The PDK used here is ASAP7 with modified .lib files: the timing, capacitance and power values were changed, while the .lef, .gds and wire RC files are unchanged. All results below are for the modified .lib, and differ from what the original PDK gives.

===== src/rtl/vec_unit_rr_scheduler.sv =====
// Round-robin arbiter sharing one vector activation unit among NumReq streams.
// Optional watchdog on the unit response: define SCHED_TIMEOUT_EN.
module vec_unit_rr_scheduler #(
  parameter int NumReq        = 4,
  parameter int VecElements   = 16,
  parameter int NBits         = 12,
  parameter int TimeoutCycles = 256,
  localparam int IdW = (NumReq > 1) ? $clog2(NumReq) : 1
) (
  input  logic                                     clk_in,
  input  logic                                     rst_in,
  input  logic [NumReq-1:0]                        req_valid,
  input  logic [NumReq-1:0][VecElements-1:0][NBits-1:0] req_data,
  output logic [NumReq-1:0]                        req_ack,
  input  logic                                     unit_ready,
  output logic                                     unit_start,
  output logic [VecElements-1:0][NBits-1:0]        unit_data,
  input  logic                                     unit_done,
  input  logic [VecElements-1:0][NBits-1:0]        unit_result,
  output logic [NumReq-1:0]                        rsp_valid,
  output logic [IdW-1:0]                           rsp_id,
  output logic [VecElements-1:0][NBits-1:0]        rsp_data,
  input  logic                                     rsp_rd,
  output logic                                     busy,
  output logic                                     timeout_err
);

  typedef enum logic [1:0] {
    S_IDLE,
    S_ISSUE,
    S_WAIT,
    S_HOLD
  } state_t;

  state_t         state;
  state_t         state_nxt;
  logic [IdW-1:0] rr_ptr;
  logic [IdW-1:0] grant;
  logic [IdW-1:0] gnt_idx;
  logic           gnt_found;
  logic           do_grant;
  logic           do_done;
  logic           do_tmo;
  logic           do_rel;
  logic           tmo_hit;

  function automatic logic [IdW-1:0] wrap_add(
    input logic [IdW-1:0] p,
    input int             k
  );
    return IdW'((int'(p) + k) % NumReq);
  endfunction

  // Circular search starting at rr_ptr; the last served stream sits at the end.
  always_comb begin
    gnt_found = 1'b0;
    gnt_idx   = '0;
    for (int k = 0; k < NumReq; k++) begin
      if (!gnt_found && req_valid[wrap_add(rr_ptr, k)]) begin
        gnt_found = 1'b1;
        gnt_idx   = wrap_add(rr_ptr, k);
      end
    end
  end

`ifdef SCHED_TIMEOUT_EN
  localparam int CntW = $clog2(TimeoutCycles + 1);
  logic [CntW-1:0] tmo_cnt;

  always_ff @(posedge clk_in) begin
    if (!rst_in) begin
      tmo_cnt <= '0;
    end else if (state == S_ISSUE) begin
      tmo_cnt <= '0;
    end else if (state == S_WAIT) begin
      tmo_cnt <= tmo_cnt + CntW'(1);
    end
  end

  assign tmo_hit = (tmo_cnt == CntW'(TimeoutCycles - 1));
`else
  assign tmo_hit = 1'b0;
`endif

  always_comb begin
    state_nxt = state;
    do_grant  = 1'b0;
    do_done   = 1'b0;
    do_tmo    = 1'b0;
    unique case (state)
      S_IDLE: begin
        if (gnt_found && unit_ready) begin
          do_grant  = 1'b1;
          state_nxt = S_ISSUE;
        end
      end
      S_ISSUE: state_nxt = S_WAIT;
      S_WAIT: begin
        if (unit_done) begin
          do_done   = 1'b1;
          state_nxt = S_HOLD;
        end else if (tmo_hit) begin
          do_tmo    = 1'b1;
          state_nxt = S_IDLE;
        end
      end
      S_HOLD: begin
        if (rsp_rd) state_nxt = S_IDLE;
      end
      default: state_nxt = S_IDLE;
    endcase
  end

  assign do_rel = ((state == S_HOLD) && rsp_rd) || do_tmo;
  assign busy   = (state != S_IDLE);

  always_ff @(posedge clk_in) begin
    if (!rst_in) state <= S_IDLE;
    else         state <= state_nxt;
  end

  always_ff @(posedge clk_in) begin
    if (!rst_in) begin
      rr_ptr      <= '0;
      grant       <= '0;
      req_ack     <= '0;
      unit_start  <= 1'b0;
      unit_data   <= '0;
      rsp_valid   <= '0;
      rsp_id      <= '0;
      rsp_data    <= '0;
      timeout_err <= 1'b0;
    end else begin
      req_ack     <= '0;
      unit_start  <= 1'b0;
      timeout_err <= do_tmo;
      if (do_grant) begin
        grant      <= gnt_idx;
        unit_data  <= req_data[gnt_idx];
        req_ack    <= NumReq'(1) << gnt_idx;
        unit_start <= 1'b1;
      end
      if (do_done) begin
        rsp_data  <= unit_result;
        rsp_id    <= grant;
        rsp_valid <= NumReq'(1) << grant;
      end
      if (do_rel) begin
        rsp_valid <= '0;
        rr_ptr    <= wrap_add(grant, 1);
      end
    end
  end

endmodule


===== config.mk =====
export PLATFORM = asap7
export DESIGN_NAME = vec_unit_rr_scheduler
export DESIGN_NICKNAME = d
export VERILOG_FILES = /design/src/rtl/vec_unit_rr_scheduler.sv
export SDC_FILE = /design/constraint.sdc
export NUM_CORES = 1
export LEC_CHECK = 0
export ABC_AREA = 1
export BUFFER_PORTS_ARGS = -buffer_cell BUFx2_ASAP7_75t_R
export CAP_MARGIN = 15
export CELL_PAD_IN_SITES_DETAIL_PLACEMENT = 2
export CELL_PAD_IN_SITES_GLOBAL_PLACEMENT = 2
export CORE_AREA = 1.5 1.5 45.7 45.9
export CORNER = TC
export CTS_CLUSTER_DIAMETER = 8
export DETAILED_ROUTE_END_ITERATION = 8
export DIE_AREA = 0 0 47.2 47.4
export PLACE_DENSITY_LB_ADDON = 0.1
export SLEW_MARGIN = 20
export SYNTH_ARGS = -nofsm -noshare
export SYNTH_HDL_FRONTEND = slang
export SYNTH_SLANG_ARGS = --single-unit
export TC_NLDM_LIB_FILES = /design/modified/asap7sc7p5t_AO_RVT_TT_nldm_211120.lib /design/modified/asap7sc7p5t_INVBUF_RVT_TT_nldm_220122.lib /design/modified/asap7sc7p5t_OA_RVT_TT_nldm_211120.lib /design/modified/asap7sc7p5t_SIMPLE_RVT_TT_nldm_211120.lib /design/modified/asap7sc7p5t_SEQ_RVT_TT_nldm_220123.lib

===== constraint.sdc =====
# times in ps, capacitances in fF
create_clock -name clk_in -period 580 [get_ports clk_in]
set_input_delay 87 -clock clk_in [delete_from_list [all_inputs] [get_ports clk_in]]
set_output_delay 87 -clock clk_in [all_outputs]
set_load 1 [all_outputs]

===== asap7_excerpts/config.mk =====
# Some lines of asap7/config.mk
# A value set with ?= is a default, which the design's own settings replace.
export DONT_USE_CELLS          = *x1p*_ASAP7* *xp*_ASAP7*
export DONT_USE_CELLS          += SDF* ICG*
export PLACE_DENSITY ?= 0.60
export MIN_ROUTING_LAYER       ?= M2
export MIN_CLK_ROUTING_LAYER   ?= M4
export MAX_ROUTING_LAYER       ?= M7

===== asap7_excerpts/tech.lef =====
# Some lines of asap7/lef/asap7_tech_1x_201209.lef
LAYER M1
  TYPE ROUTING ;
  DIRECTION VERTICAL ;
  PITCH 0.036 ;
  WIDTH 0.018 ;
END M1
LAYER M2
  TYPE ROUTING ;
  DIRECTION HORIZONTAL ;
  WIDTH 0.018 ;
  PITCH 0.045 0.036 ;
END M2
LAYER M3
  TYPE ROUTING ;
  DIRECTION VERTICAL ;
  PITCH 0.036 ;
  WIDTH 0.018 ;
END M3
LAYER M4
  TYPE ROUTING ;
  DIRECTION HORIZONTAL ;
  PITCH 0.048 ;
  WIDTH 0.024 ;
END M4
LAYER M5
  TYPE ROUTING ;
  DIRECTION VERTICAL ;
  PITCH 0.048 ;
  WIDTH 0.024 ;
END M5
LAYER M6
  TYPE ROUTING ;
  DIRECTION HORIZONTAL ;
  PITCH 0.064 ;
  WIDTH 0.032 ;
END M6
LAYER M7
  TYPE ROUTING ;
  DIRECTION VERTICAL ;
  PITCH 0.064 ;
  WIDTH 0.032 ;
  TYPE ROUTING ;
  DIRECTION VERTICAL ;
END M7
# Some lines of asap7/lef/asap7sc7p5t_28_R_1x_220121a.lef
SITE asap7sc7p5t
  CLASS CORE ;
  SIZE 0.054 BY 0.270 ;
END asap7sc7p5t

===== asap7_excerpts/setRC.tcl =====
# Some lines of asap7/setRC.tcl
# Resistance in kohm and capacitance in fF, per um of wire. Final timing uses extracted values instead.
set_layer_rc -layer M2 -resistance 4.62311E-02 -capacitance 1.84542E-01
set_layer_rc -layer M3 -resistance 3.63251E-02 -capacitance 1.53955E-01
set_layer_rc -layer M4 -resistance 2.03083E-02 -capacitance 1.89434E-01
set_layer_rc -layer M5 -resistance 1.93005E-02 -capacitance 1.71593E-01
set_layer_rc -layer M6 -resistance 1.18619E-02 -capacitance 1.76146E-01
set_layer_rc -layer M7 -resistance 1.25311E-02 -capacitance 1.47030E-01
set_wire_rc -signal -resistance 3.23151E-02 -capacitance 1.73323E-01
set_wire_rc -clock -resistance 5.13971E-02 -capacitance 1.44549E-01

===== asap7_excerpts/modified/cells.lib =====
/* Modified .lib (not the original ASAP7 values) */
/* An excerpt, not the whole library; the values are the modified ones that the flow read. It holds,
   for a selection of cell families, the type with the most total area after synthesis. It also
   covers part of the worst setup path after synthesis. Delay tables are given for some arcs of that
   path, cut to the rows and columns near its slews and loads. The other tables are samples, cut to
   their first index points. All files have the units and conditions of the first. Other cells,
   attributes and tables are omitted. */
/* /design/modified/asap7sc7p5t_AO_RVT_TT_nldm_211120.lib (modified) */
library (asap7sc7p5t_AO_RVT_TT_nldm_211120) {
  delay_model : table_lookup;
  capacitive_load_unit (1,ff);
  leakage_power_unit : "1pW";
  time_unit : "1ps";
  voltage_unit : "1V";
  nom_voltage : 0.7;
  lu_table_template (delay_template_7x7_x1) {
    variable_1 : input_net_transition;
    variable_2 : total_output_net_capacitance;
  }
  cell (AO21x1_ASAP7_75t_R) {
    area : 0.08748;
    leakage_power () {
      value : 235.386;
    }
    pin (Y) {
      direction : output;
      function : "(A1 * A2) + (B)";
      timing () {
        related_pin : "A1";
        timing_sense : positive_unate;
        timing_type : combinational;
        cell_rise (delay_template_7x7_x1) {
          index_1 ("5, 10");
          index_2 ("0.72, 1.44");
          values ( \
            "29.9547, 35.8341", \
            "31.9451, 37.8216" \
          );
        }
      }
    }
    pin (A1) {
      direction : input;
      capacitance : 0.422579;
      rise_capacitance : 0.422579;
      fall_capacitance : 0.416084;
    }
    pin (A2) {
      direction : input;
      capacitance : 0.433215;
      rise_capacitance : 0.433215;
      fall_capacitance : 0.432904;
    }
    pin (B) {
      direction : input;
      capacitance : 0.43376;
      rise_capacitance : 0.429028;
      fall_capacitance : 0.43376;
    }
  }
}
/* /design/modified/asap7sc7p5t_INVBUF_RVT_TT_nldm_220122.lib (modified) */
library (asap7sc7p5t_INVBUF_RVT_TT_nldm_211120) {
  lu_table_template (delay_template_7x7_x1) {
    variable_1 : input_net_transition;
    variable_2 : total_output_net_capacitance;
  }
  power_lut_template (power_template_7x7_x1) {
    variable_1 : input_transition_time;
    variable_2 : total_output_net_capacitance;
  }
  cell (BUFx2_ASAP7_75t_R) {
    area : 0.0729;
    leakage_power () {
      value : 156.89;
    }
    pin (Y) {
      direction : output;
      function : "A";
    }
    pin (A) {
      direction : input;
      capacitance : 0.560993;
      rise_capacitance : 0.560993;
      fall_capacitance : 0.560941;
    }
  }
  cell (BUFx3_ASAP7_75t_R) {
    area : 0.08748;
    pin (Y) {
      direction : output;
      function : "A";
      timing () {
        related_pin : "A";
        timing_sense : positive_unate;
        timing_type : combinational;
        cell_rise (delay_template_7x7_x1) {
          index_1 ("40, 80");
          index_2 ("2.88, 5.76, 11.52, 23.04");
          values ( \
            "42.6649, 49.1408, 61.1466, 84.4796", \
            "53.5923, 60.1283, 72.1433, 95.5198" \
          );
        }
      }
    }
    pin (A) {
      direction : input;
      capacitance : 0.661069;
      rise_capacitance : 0.661069;
      fall_capacitance : 0.661044;
    }
  }
  cell (BUFx6f_ASAP7_75t_R) {
    area : 0.1458;
    pin (Y) {
      direction : output;
      function : "A";
      timing () {
        related_pin : "A";
        timing_sense : positive_unate;
        timing_type : combinational;
        cell_rise (delay_template_7x7_x1) {
          index_1 ("10, 20, 40");
          index_2 ("5.76, 11.52, 23.04");
          values ( \
            "28.6313, 35.1044, 47.1832", \
            "33.6409, 40.0871, 52.1552", \
            "41.3299, 47.8469, 59.9752" \
          );
        }
      }
    }
    pin (A) {
      direction : input;
      capacitance : 1.26301;
      rise_capacitance : 1.26177;
      fall_capacitance : 1.26301;
    }
  }
  cell (INVx1_ASAP7_75t_R) {
    area : 0.04374;
    leakage_power () {
      value : 89.0163;
    }
    pin (Y) {
      direction : output;
      function : "!A";
      timing () {
        related_pin : "A";
        timing_sense : negative_unate;
        timing_type : combinational;
        cell_rise (delay_template_7x7_x1) {
          index_1 ("10, 20");
          index_2 ("0.72, 1.44, 2.88, 5.76");
          values ( \
            "11.0482, 14.7522, 21.9874, 36.4973", \
            "14.7234, 19.3911, 26.879, 41.221" \
          );
        }
      }
      internal_power () {
        related_pin : "A";
        rise_power (power_template_7x7_x1) {
          index_1 ("5, 10");
          index_2 ("0.72, 1.44");
          values ( \
            "0.0984766, 0.101053", \
            "0.094152, 0.0965828" \
          );
        }
      }
    }
    pin (A) {
      direction : input;
      capacitance : 0.588932;
      rise_capacitance : 0.588932;
      fall_capacitance : 0.588665;
    }
  }
}
/* /design/modified/asap7sc7p5t_OA_RVT_TT_nldm_211120.lib (modified) */
library (asap7sc7p5t_OA_RVT_TT_nldm_211120) {
  lu_table_template (delay_template_7x7_x1) {
    variable_1 : input_net_transition;
    variable_2 : total_output_net_capacitance;
  }
  cell (OA211x2_ASAP7_75t_R) {
    area : 0.11664;
    leakage_power () {
      value : 239.253;
    }
    pin (Y) {
      direction : output;
      function : "(A1 * B * C) + (A2 * B * C)";
      timing () {
        related_pin : "A1";
        timing_sense : positive_unate;
        timing_type : combinational;
        cell_rise (delay_template_7x7_x1) {
          index_1 ("5, 10");
          index_2 ("1.44, 2.88");
          values ( \
            "36.2084, 41.9708", \
            "38.1477, 43.9173" \
          );
        }
      }
    }
    pin (A1) {
      direction : input;
      capacitance : 0.351426;
      rise_capacitance : 0.347849;
      fall_capacitance : 0.351426;
    }
    pin (A2) {
      direction : input;
      capacitance : 0.372174;
      rise_capacitance : 0.371989;
      fall_capacitance : 0.372174;
    }
    pin (B) {
      direction : input;
      capacitance : 0.283545;
      rise_capacitance : 0.283545;
      fall_capacitance : 0.279035;
    }
    pin (C) {
      direction : input;
      capacitance : 0.291207;
      rise_capacitance : 0.291207;
      fall_capacitance : 0.285016;
    }
  }
}
/* /design/modified/asap7sc7p5t_SIMPLE_RVT_TT_nldm_211120.lib (modified) */
library (asap7sc7p5t_SIMPLE_RVT_TT_nldm_211120) {
  lu_table_template (delay_template_7x7_x1) {
    variable_1 : input_net_transition;
    variable_2 : total_output_net_capacitance;
  }
  power_lut_template (power_template_7x7_x1) {
    variable_1 : input_transition_time;
    variable_2 : total_output_net_capacitance;
  }
  cell (AND4x1_ASAP7_75t_R) {
    area : 0.10206;
    leakage_power () {
      value : 147.404;
    }
    pin (Y) {
      direction : output;
      function : "(A * B * C * D)";
      timing () {
        related_pin : "A";
        timing_sense : positive_unate;
        timing_type : combinational;
        cell_rise (delay_template_7x7_x1) {
          index_1 ("5, 10, 20");
          index_2 ("0.72, 1.44");
          values ( \
            "33.5486, 38.8033", \
            "34.9865, 40.2862", \
            "38.3153, 43.5644" \
          );
        }
      }
    }
    pin (A) {
      direction : input;
      capacitance : 0.648136;
      rise_capacitance : 0.646875;
      fall_capacitance : 0.648136;
    }
    pin (B) {
      direction : input;
      capacitance : 0.602248;
      rise_capacitance : 0.602248;
      fall_capacitance : 0.589874;
    }
    pin (C) {
      direction : input;
      capacitance : 0.598741;
      rise_capacitance : 0.598741;
      fall_capacitance : 0.584338;
    }
    pin (D) {
      direction : input;
      capacitance : 0.618879;
      rise_capacitance : 0.618879;
      fall_capacitance : 0.604734;
    }
  }
  cell (NAND2x1_ASAP7_75t_R) {
    area : 0.08748;
    leakage_power () {
      value : 109.483;
    }
    pin (Y) {
      direction : output;
      function : "(!A) + (!B)";
      timing () {
        related_pin : "A";
        timing_sense : negative_unate;
        timing_type : combinational;
        cell_fall (delay_template_7x7_x1) {
          index_1 ("20, 40");
          index_2 ("0.72, 1.44, 2.88");
          values ( \
            "9.89213, 12.221, 16.3566", \
            "12.2968, 15.1675, 20.0016" \
          );
        }
      }
      internal_power () {
        related_pin : "B";
        rise_power (power_template_7x7_x1) {
          index_1 ("5, 10, 20");
          index_2 ("0.72, 1.44, 2.88");
          values ( \
            "0.226857, 0.235881, 0.24319", \
            "0.217932, 0.225003, 0.233181", \
            "0.209104, 0.214483, 0.222632" \
          );
        }
      }
    }
    pin (A) {
      direction : input;
      capacitance : 0.821852;
      rise_capacitance : 0.821852;
      fall_capacitance : 0.791796;
    }
    pin (B) {
      direction : input;
      capacitance : 0.821975;
      rise_capacitance : 0.82074;
      fall_capacitance : 0.821975;
    }
  }
  cell (NAND3x1_ASAP7_75t_R) {
    area : 0.16038;
    pin (Y) {
      direction : output;
      function : "(!A) + (!B) + (!C)";
      timing () {
        related_pin : "B";
        timing_sense : negative_unate;
        timing_type : combinational;
        cell_rise (delay_template_7x7_x1) {
          index_1 ("10, 20");
          index_2 ("1.44, 2.88, 5.76");
          values ( \
            "15.8032, 21.2827, 32.033", \
            "19.1552, 24.6032, 35.3374" \
          );
        }
      }
      timing () {
        related_pin : "C";
        timing_sense : negative_unate;
        timing_type : combinational;
        cell_rise (delay_template_7x7_x1) {
          index_1 ("10, 20, 40");
          index_2 ("0.72, 1.44, 2.88, 5.76, 11.52");
          values ( \
            "14.8666, 17.7457, 23.2487, 34.0344, 55.3734", \
            "18.3034, 21.0545, 26.6257, 37.4713, 58.7502", \
            "24.7599, 28.0006, 33.6225, 44.5182, 65.7626" \
          );
        }
      }
    }
    pin (A) {
      direction : input;
      capacitance : 1.07367;
      rise_capacitance : 1.07277;
      fall_capacitance : 1.07367;
    }
    pin (B) {
      direction : input;
      capacitance : 1.04607;
      rise_capacitance : 1.04607;
      fall_capacitance : 1.00195;
    }
    pin (C) {
      direction : input;
      capacitance : 1.00264;
      rise_capacitance : 1.00264;
      fall_capacitance : 0.954351;
    }
  }
  cell (NOR2x1_ASAP7_75t_R) {
    area : 0.08748;
    leakage_power () {
      value : 98.4754;
    }
    pin (Y) {
      direction : output;
      function : "(!A * !B)";
      timing () {
        related_pin : "A";
        timing_sense : negative_unate;
        timing_type : combinational;
        cell_rise (delay_template_7x7_x1) {
          index_1 ("5, 10");
          index_2 ("0.72, 1.44, 2.88");
          values ( \
            "15.6685, 20.4051, 29.7361", \
            "18.2069, 22.9809, 32.3605" \
          );
        }
      }
    }
    pin (A) {
      direction : input;
      capacitance : 0.771047;
      rise_capacitance : 0.742082;
      fall_capacitance : 0.771047;
    }
    pin (B) {
      direction : input;
      capacitance : 0.783229;
      rise_capacitance : 0.783229;
      fall_capacitance : 0.781327;
    }
  }
  cell (OR3x1_ASAP7_75t_R) {
    area : 0.08748;
    leakage_power () {
      value : 233.136;
    }
    pin (Y) {
      direction : output;
      function : "(A) + (B) + (C)";
      timing () {
        related_pin : "A";
        timing_sense : positive_unate;
        timing_type : combinational;
        cell_rise (delay_template_7x7_x1) {
          index_1 ("5, 10");
          index_2 ("0.72, 1.44");
          values ( \
            "15.0343, 18.4924", \
            "16.9279, 20.3794" \
          );
        }
      }
    }
    pin (A) {
      direction : input;
      capacitance : 0.603339;
      rise_capacitance : 0.603339;
      fall_capacitance : 0.6012;
    }
    pin (B) {
      direction : input;
      capacitance : 0.564123;
      rise_capacitance : 0.552578;
      fall_capacitance : 0.564123;
    }
    pin (C) {
      direction : input;
      capacitance : 0.564415;
      rise_capacitance : 0.551792;
      fall_capacitance : 0.564415;
    }
  }
  cell (TIELOx1_ASAP7_75t_R) {
    area : 0.04374;
    leakage_power () {
      value : 2.23505;
    }
    pin (L) {
      direction : output;
      function : "0";
    }
  }
  cell (XOR2x1_ASAP7_75t_R) {
    area : 0.17496;
    leakage_power () {
      value : 491.991;
    }
    pin (Y) {
      direction : output;
      function : "(A * !B) + (!A * B)";
      timing () {
        related_pin : "A";
        timing_sense : positive_unate;
        timing_type : combinational;
        when : "!B";
        cell_rise (delay_template_7x7_x1) {
          index_1 ("5, 10, 20");
          index_2 ("0.72, 1.44, 2.88");
          values ( \
            "17.8771, 21.156, 27.2626", \
            "19.6554, 22.87, 28.9964", \
            "22.9987, 26.1812, 32.2867" \
          );
        }
      }
    }
    pin (A) {
      direction : input;
      capacitance : 1.45824;
      rise_capacitance : 1.45824;
      fall_capacitance : 1.44267;
    }
    pin (B) {
      direction : input;
      capacitance : 1.46168;
      rise_capacitance : 1.46168;
      fall_capacitance : 1.42157;
    }
  }
}
/* /design/modified/asap7sc7p5t_SEQ_RVT_TT_nldm_220123.lib (modified) */
library (asap7sc7p5t_SEQ_RVT_TT_nldm_220123) {
  lu_table_template (delay_template_7x7) {
    variable_1 : input_net_transition;
    variable_2 : total_output_net_capacitance;
  }
  power_lut_template (passive_power_template_7x1) {
    variable_1 : input_transition_time;
  }
  cell (DFFHQNx1_ASAP7_75t_R) {
    area : 0.2916;
    leakage_power () {
      value : 381.363;
    }
    pin (QN) {
      direction : output;
      function : "IQN";
      timing () {
        related_pin : "CLK";
        timing_sense : non_unate;
        timing_type : rising_edge;
        cell_rise (delay_template_7x7) {
          index_1 ("5, 10");
          index_2 ("0.72, 1.44, 2.88, 5.76");
          values ( \
            "46.4167, 51.2409, 59.098, 72.2725", \
            "48.1252, 52.9548, 60.8135, 73.9863" \
          );
        }
      }
    }
    pin (CLK) {
      direction : input;
      capacitance : 0.441504;
      rise_capacitance : 0.441254;
      fall_capacitance : 0.441504;
      internal_power () {
        when : "(!D * !QN)";
        fall_power (passive_power_template_7x1) {
          index_1 ("5, 10");
          values ( \
            "0.378732, 0.376467" \
          );
        }
      }
    }
    pin (D) {
      direction : input;
      capacitance : 0.519704;
      rise_capacitance : 0.519704;
      fall_capacitance : 0.516807;
    }
    ff (IQN,IQNN) {
      clocked_on : "CLK";
      next_state : "!D";
    }
  }
}

The following results are with the modified .lib, not the original.
### Word-level counts from Yosys, hierarchy flattened

Cells that the tools add are included.
W data, S select, Z words.

* bits in latches: 0
* memories kept: 0
* bits in read-only memories: 0
* bits in writable memories: 0
* word-level logic and storage cells: 97
* output and inout bits: 397
* register bits: 401

* divide/modulo/power cells: 0
* muxes and demuxes: 27
* multiply operators: 0
* order comparisons: 5
* eq/ne operators: 6
* add/subtract/negate cells: 4
* bitwise logic cells: 1
* reductions and logical operators: 13
* shift operators: 2

Operators with widths (number)
* $bmux W192 S2: 1
* $mux W192: 1
* $lt A2 B3 Y1 const B: 5
* $mux W2: 7
* $mux W1: 13
* $bmux W1 S2: 4
* $pmux W2 S4: 1
* $shl A1 B2 Y4 const A: 2
* $ne A2 B2 Y1 const B: 3
* $logic_and A1 B1 Y1: 5
* $add A2 B1 Y2 const B: 2
* $add A2 B2 Y2 const B: 2
* $eq A2 B2 Y1 const B: 2
* $logic_not A1 Y1: 3
* $reduce_and A3 Y1: 1
* $eq A2 B1 Y1 const B: 1
* $logic_not A2 Y1: 1
* $reduce_and A2 Y1: 1
* $reduce_bool A2 Y1: 1
* $reduce_or A2 Y1: 1
* $not A1 Y1: 1

### Longest topological paths before layout

* depth after elaboration: 16
* gate-level depth with buffers: 18
* mapped depth without buffers: 15

### Worst setup path after synthesis

Ideal clock, no wire load.

* path kind: flip-flop to flip-flop
* start point: register rr_ptr[0]
* end point: register unit_data[79] in the netlist's numbering
* setup slack: 129.2 ps
* setup time: 20.0 ps
* arrival time: 430.7 ps
* cell stages (with the launch flop): 16
* cell sequence: DFFHQNx1 BUFx6f NAND2x1 NAND3x1 NAND2x1 INVx1 NAND2x1 NAND3x1 BUFx3 BUFx2 NAND3x1 NAND3x1 NAND3x1 NAND2x1 NAND2x1 INVx1

* cells in the longest elaborated chain, start to end: 15
* elaborated cells on any way between the ends: 30

RTL lines
* start: declaration: line 37 `logic [IdW-1:0] rr_ptr;`
* start signal: assignment: line 150 `rr_ptr <= wrap_add(grant, 1);`
* parallel branches: the longest is 15 deep, another holds $add A2 B1 Y2
* end signal: assignment: line 139 `unit_data <= req_data[gnt_idx];`
* end: declaration: line 17 `output logic [VecElements-1:0][NBits-1:0] unit_data,`

Parallel ways; which one is timed is not known. The select of a mux whose other input is x is not followed.
A chain may end at the register's enable or synchronous reset.

### Worst setup path in the final report

* start point: register rr_ptr[0]
* end point: register unit_data[113] in the netlist's numbering

Same word-level chain as after synthesis.

### The excerpt's cells in the synthesized netlist

Instances and area
* NAND2x1: number 1573, total area 137.606 um^2
* NAND3x1: number 777, total area 124.615 um^2
* DFFHQNx1: number 401, total area 116.932 um^2
* INVx1: number 1007, total area 44.046 um^2
* BUFx2: number 429, total area 31.274 um^2
* OA211x2: number 193, total area 22.512 um^2
* BUFx3: number 52, total area 4.549 um^2
* AO21x1: number 10, total area 0.875 um^2
* BUFx6f: number 5, total area 0.729 um^2
* OR3x1: number 7, total area 0.612 um^2
* NOR2x1: number 3, total area 0.262 um^2
* XOR2x1: number 1, total area 0.175 um^2
* AND4x1: number 1, total area 0.102 um^2
* TIELOx1: number 1, total area 0.044 um^2
* types not in the excerpt (12): number 23, total area 2.741 um^2
* all cells: number 4483, total area 487.074 um^2

### Worst setup path after synthesis, arc by arc

Ideal clock, no wire load.

* path kind: flip-flop to flip-flop
* clock arrival at the launching flip-flop: 0.0 ps

Arc by arc
* DFFHQNx1: timing arc CLK -> QN, transitions rise -> rise, slew at the input 0.0 ps, load 2.75 fF, cell delay 56.7 ps, output arrival 56.7 ps
* BUFx6f: timing arc A -> Y, transitions rise -> rise, slew at the input 35.7 ps, load 8.75 fF, cell delay 43.1 ps, output arrival 99.8 ps
* NAND2x1: timing arc A -> Y, transitions rise -> fall, slew at the input 27.0 ps, load 1.79 fF, cell delay 14.3 ps, output arrival 114.1 ps
* NAND3x1: timing arc B -> Y, transitions fall -> rise, slew at the input 16.0 ps, load 2.72 fF, cell delay 22.6 ps, output arrival 136.7 ps
* NAND2x1: timing arc A -> Y, transitions rise -> fall, slew at the input 34.6 ps, load 1.38 fF, cell delay 14.1 ps, output arrival 150.9 ps
* INVx1: timing arc A -> Y, transitions fall -> rise, slew at the input 15.8 ps, load 2.90 fF, cell delay 24.9 ps, output arrival 175.7 ps
* NAND2x1: timing arc B -> Y, transitions rise -> fall, slew at the input 36.3 ps, load 0.95 fF, cell delay 12.7 ps, output arrival 188.4 ps
* NAND3x1: timing arc C -> Y, transitions fall -> rise, slew at the input 14.7 ps, load 4.89 fF, cell delay 32.4 ps, output arrival 220.8 ps
* BUFx3: timing arc A -> Y, transitions rise -> rise, slew at the input 51.8 ps, load 8.68 fF, cell delay 58.5 ps, output arrival 279.3 ps
* BUFx2: timing arc A -> Y, transitions rise -> rise, slew at the input 45.9 ps, load 10.73 fF, cell delay 73.3 ps, output arrival 352.5 ps
* NAND3x1: timing arc A -> Y, transitions rise -> fall, slew at the input 77.1 ps, load 0.95 fF, cell delay 16.0 ps, output arrival 368.5 ps
* NAND3x1: timing arc C -> Y, transitions fall -> rise, slew at the input 21.7 ps, load 1.05 fF, cell delay 20.1 ps, output arrival 388.7 ps
* NAND3x1: timing arc B -> Y, transitions rise -> fall, slew at the input 25.0 ps, load 0.82 fF, cell delay 11.8 ps, output arrival 400.5 ps
* NAND2x1: timing arc B -> Y, transitions fall -> rise, slew at the input 14.9 ps, load 0.82 fF, cell delay 11.3 ps, output arrival 411.8 ps
* NAND2x1: timing arc B -> Y, transitions rise -> fall, slew at the input 14.8 ps, load 0.59 fF, cell delay 8.1 ps, output arrival 419.8 ps
* INVx1: timing arc A -> Y, transitions fall -> rise, slew at the input 12.6 ps, load 0.52 fF, cell delay 10.9 ps, output arrival 430.7 ps

* arrival time: 430.7 ps
* required time: 560.0 ps
* setup slack: 129.2 ps

The following results are with the modified .lib, not the original.
==> flow_metrics.tcl <==
set metrics [dict create \
    worst-path-buf-inv 8 \
    crit_arrival_ps 702 \
    timing.critical_path.required_ps 709 \
    fin_crit_ps 573.0 \
    largest_net_degree_at_the_start_of_global_routing 127 \
    maxSlewViolCount 0 \
    final-instance-count-excl-fill 6945 \
    clk_pin_slew_worst_paths_ps 16 \
    synth.top_cells.by_area "NAND2x1_ASAP7_75t_R, NAND3x1_ASAP7_75t_R, DFFHQNx1_ASAP7_75t_R" \
    crit_type "flop to flop" \
    clock_latency_reported_for_the_late_side_of_the_worst_skew_pair_ps 151 \
    synth_seq_area_share 0.2401 \
    setup_viol 0 \
    layout.nets 7450 \
    run_status "finished clean" \
    design.portCount 1366 \
    area_delta_synth_final_pct 41.79 \
    vias 44373 \
    number_of_buffers_added_on_ports 1364 \
    antenna_cells 0 \
    dp.cells 5891 \
    routabilityCongestion 0.5918 \
    clock_tree.buffer_depth 3 \
    area_of_all_sequential_standard_cells_um2 116.9 \
    setup.worst_path.end_class "flop" \
    ir_worst_vdd_v 0.002837 \
    cts-buffers-inserted 67 \
    synth_warnings 1 \
    worst_path_dominant_cell_family "buffers and inverters" \
    rsz0062_at_grt "yes" \
    hold_slack_ps 16.73 \
    grt_pass1_vias 44202 \
    cp_common_cell "NAND2x1_ASAP7_75t_R" \
    post_synth_most_frequent_cells "NAND2x1_ASAP7_75t_R, INVx1_ASAP7_75t_R, NAND3x1_ASAP7_75t_R" \
    fp.dieArea_um2 2237 \
    m2_length_um 8037 \
    mapped_avg_cell_area_um2 0.1086 \
    fmax_ghz 1.745 \
    critPathLaunchType "flop" \
    floorplan.initialDensity 0.2490 \
    max_stage_delay_ps 67 \
    drt-initial-drc-count 522 \
    fin_skew_ps 14.42 \
    power_density_nw_per_um2 5962 \
    synth_nets 5452 \
    synth_async_sr_flop_share 0 \
    detailedPlacementHpwl_um 17240 \
    core_footprint_um2 1956 \
    timing.critical_path.slowest_stage_cell "DFFHQNx1_ASAP7_75t_R" \
    cellLeakagePower_nw 796.2 \
    synth_cell_type_count 26 \
    final.period_utilization 0.9880 \
    groute.usage.overall 0.1148 \
    drt_wl_total_um 22190 \
    rows 164 \
    antenna_left 0 \
    holdCritPathClass "input pin to flop" \
    synth_area_um2 487.1 \
    finalHoldViolCount 0 \
    first_pass_iters 7 \
    fillers 12617 \
    drt_drc_violations_left 0 \
    synth.most_common_cell "NAND2x1_ASAP7_75t_R" \
    chipWidth_um 47.20 \
    maxCapViolations 0 \
    tightestPinTransition_ps 251.2 \
    seq_cells_post_synth 401 \
    synthesis.instances 4483 \
    grt-ovfl-total 0 \
    post_drt_wl_per_cell_um 3.196 \
    wl_m4_um 2799 \
    regToRegSetupSlack_ps 7 \
    avgViaCountPerCell 6.389 \
    synth_flop_cell "DFFHQNx1_ASAP7_75t_R" \
    share_of_cells_above_drive_strength_1 0.4212 \
    post_synth_top_area_cell "NAND2x1_ASAP7_75t_R" \
    slew_headroom 0.2149 \
    dr_wl_m3_um 9249 \
    die_h_um 47.40 \
    path_cells "BUFx6f, XNOR2x2, NAND2x1, NAND2x1, NAND3x1, INVx2, OAI21x1, BUFx6f, BUFx3, BUFx16f, NAND2x1, NAND3x1, BUFx2, NAND3x1, BUFx2, NAND2x1, NAND2x1, INVx1" \
    tritoncts "built" \
    netlist.area_leader.share 0.2825 \
    cts.sink_count 401 \
    footprint_of_the_multi_input_gates_um2 289.0 \
    ctsRootBufferMaster "BUFx16f_ASAP7_75t_R" \
    cts_max_level 3 \
    grt_first_pass_wirelength_um 30250 \
    critical_path_peak_fanout 27 \
]
[report_power, final]
group / switching [W] / internal (W)
Combinational: 0.000828 / 0.000740
Clock: 0.000543 / 0.00134
Sequential: 0.0000357 / 0.000634
[layout make-up]
| class | instances | area share |
|---|---|---|
| Inverter | 1008 | 0.06412 |
| Multi-Input combinational cell | 2579 | 0.4185 |
| Clock buffer | 85 | 0.04602 |
| Clock inverter | 37 | 0.01028 |
| Tie cell | 1 | 0.00006334 |
| Tap cell | 411 | 0.01735 |
| Timing Repair Buffer | 2423 | 0.2743 |
| Sequential cell | 401 | 0.1693 |
[logic make-up (layout without fill, tap and decap cells)]
kind of cell,Yosys count,after routing,synth area share
AO/OA/AOI/OAI,212,212,0.05035
other,1,1,0.00008980
AND/OR/NAND/NOR,2364,2364,0.5410
XOR/XNOR,3,3,0.001018
buffers and inverters,1502,3553,0.1674
flip-flops,401,401,0.2401
[cell usage in the layout (no fill, tap or decap), types with 8 or more instances in the layout]
cell type             netlist  routed
OA211x2_ASAP7_75t_R       193     193
NAND3x1_ASAP7_75t_R       777     774
DFFHQNx1_ASAP7_75t_R      401     401
BUFx6f_ASAP7_75t_R          5      56
AO21x1_ASAP7_75t_R         10      10
INVx1_ASAP7_75t_R        1007    1003
BUFx3_ASAP7_75t_R          52      81
BUFx2_ASAP7_75t_R         429    2251
BUFx10_ASAP7_75t_R          0      15
INVx4_ASAP7_75t_R           0       8
NAND2x1_ASAP7_75t_R      1573    1571
BUFx12f_ASAP7_75t_R         0      11
BUFx24_ASAP7_75t_R          0      68
BUFx16f_ASAP7_75t_R         0      14
[sequential cells by signal, summed over array words and instances (netlist names)]
signal	cells
rr_ptr	2
req_ack	4
rsp_data	192
grant	2
state	2
unit_data	192
unit_start	1
rsp_valid	4
rsp_id	2
[worst paths after layout]
check / from / endpoint / cells after the start
setup / recovery: rr_ptr[0] / unit_data[113] / 18
hold / removal: req_data[395] / unit_data[11] / 7
setup reg to reg: rr_ptr[0] / unit_data[113] / 18
hold reg to reg: rsp_id[1] / rsp_id[1] / 1
[worst register-to-register path: stages, from the launching register on]
cell and delay, ps:
DFFHQNx1_ASAP7_75t_R 67, BUFx6f_ASAP7_75t_R 40, XNOR2x2_ASAP7_75t_R 43, NAND2x1_ASAP7_75t_R 16, NAND2x1_ASAP7_75t_R 15, NAND3x1_ASAP7_75t_R 23, INVx2_ASAP7_75t_R 16, OAI21x1_ASAP7_75t_R 34
BUFx6f_ASAP7_75t_R 50, BUFx3_ASAP7_75t_R 50, BUFx16f_ASAP7_75t_R 48, NAND2x1_ASAP7_75t_R 27, NAND3x1_ASAP7_75t_R 16, BUFx2_ASAP7_75t_R 34, NAND3x1_ASAP7_75t_R 10, BUFx2_ASAP7_75t_R 33
NAND2x1_ASAP7_75t_R 11, NAND2x1_ASAP7_75t_R 9, INVx1_ASAP7_75t_R 14
[per-stage QoR]
step                      worst slack, ps  power, W    util  area [um2]  setup TNS, ps
after global routing               -20.99  0.004282  0.3531       690.6         -544.9
after global placement              35.38  0.002058  0.2958       578.6              0
final                               6.975  0.004117  0.3531       690.6              0
after floorplan                     129.2  0.001661       -       487.1              0
after detailed placement            36.17  0.002061  0.2958       578.6              0
after CTS                           6.368  0.004133  0.3501       684.7              0
[timing repair]
item | in CTS | in global routing
endpoints found under the hold margin | 384 | 0
endpoints found under the setup margin | 0 | 144
setup buffers | 0 | 11
resized for setup | 0 | 83
hold buffers | 922 | 0
[per-layer routing]
metal	vias to the layer above	share of wire	global-route usage
M1	17183	-	-
M7	-	0	0
M2	23821	0.36	0.2271
M6	12	0	0
M3	2377	0.42	0.2071
M5	18	0.095	0.06290
M4	962	0.13	0.07246
Power figures use the tool's default switching activity.
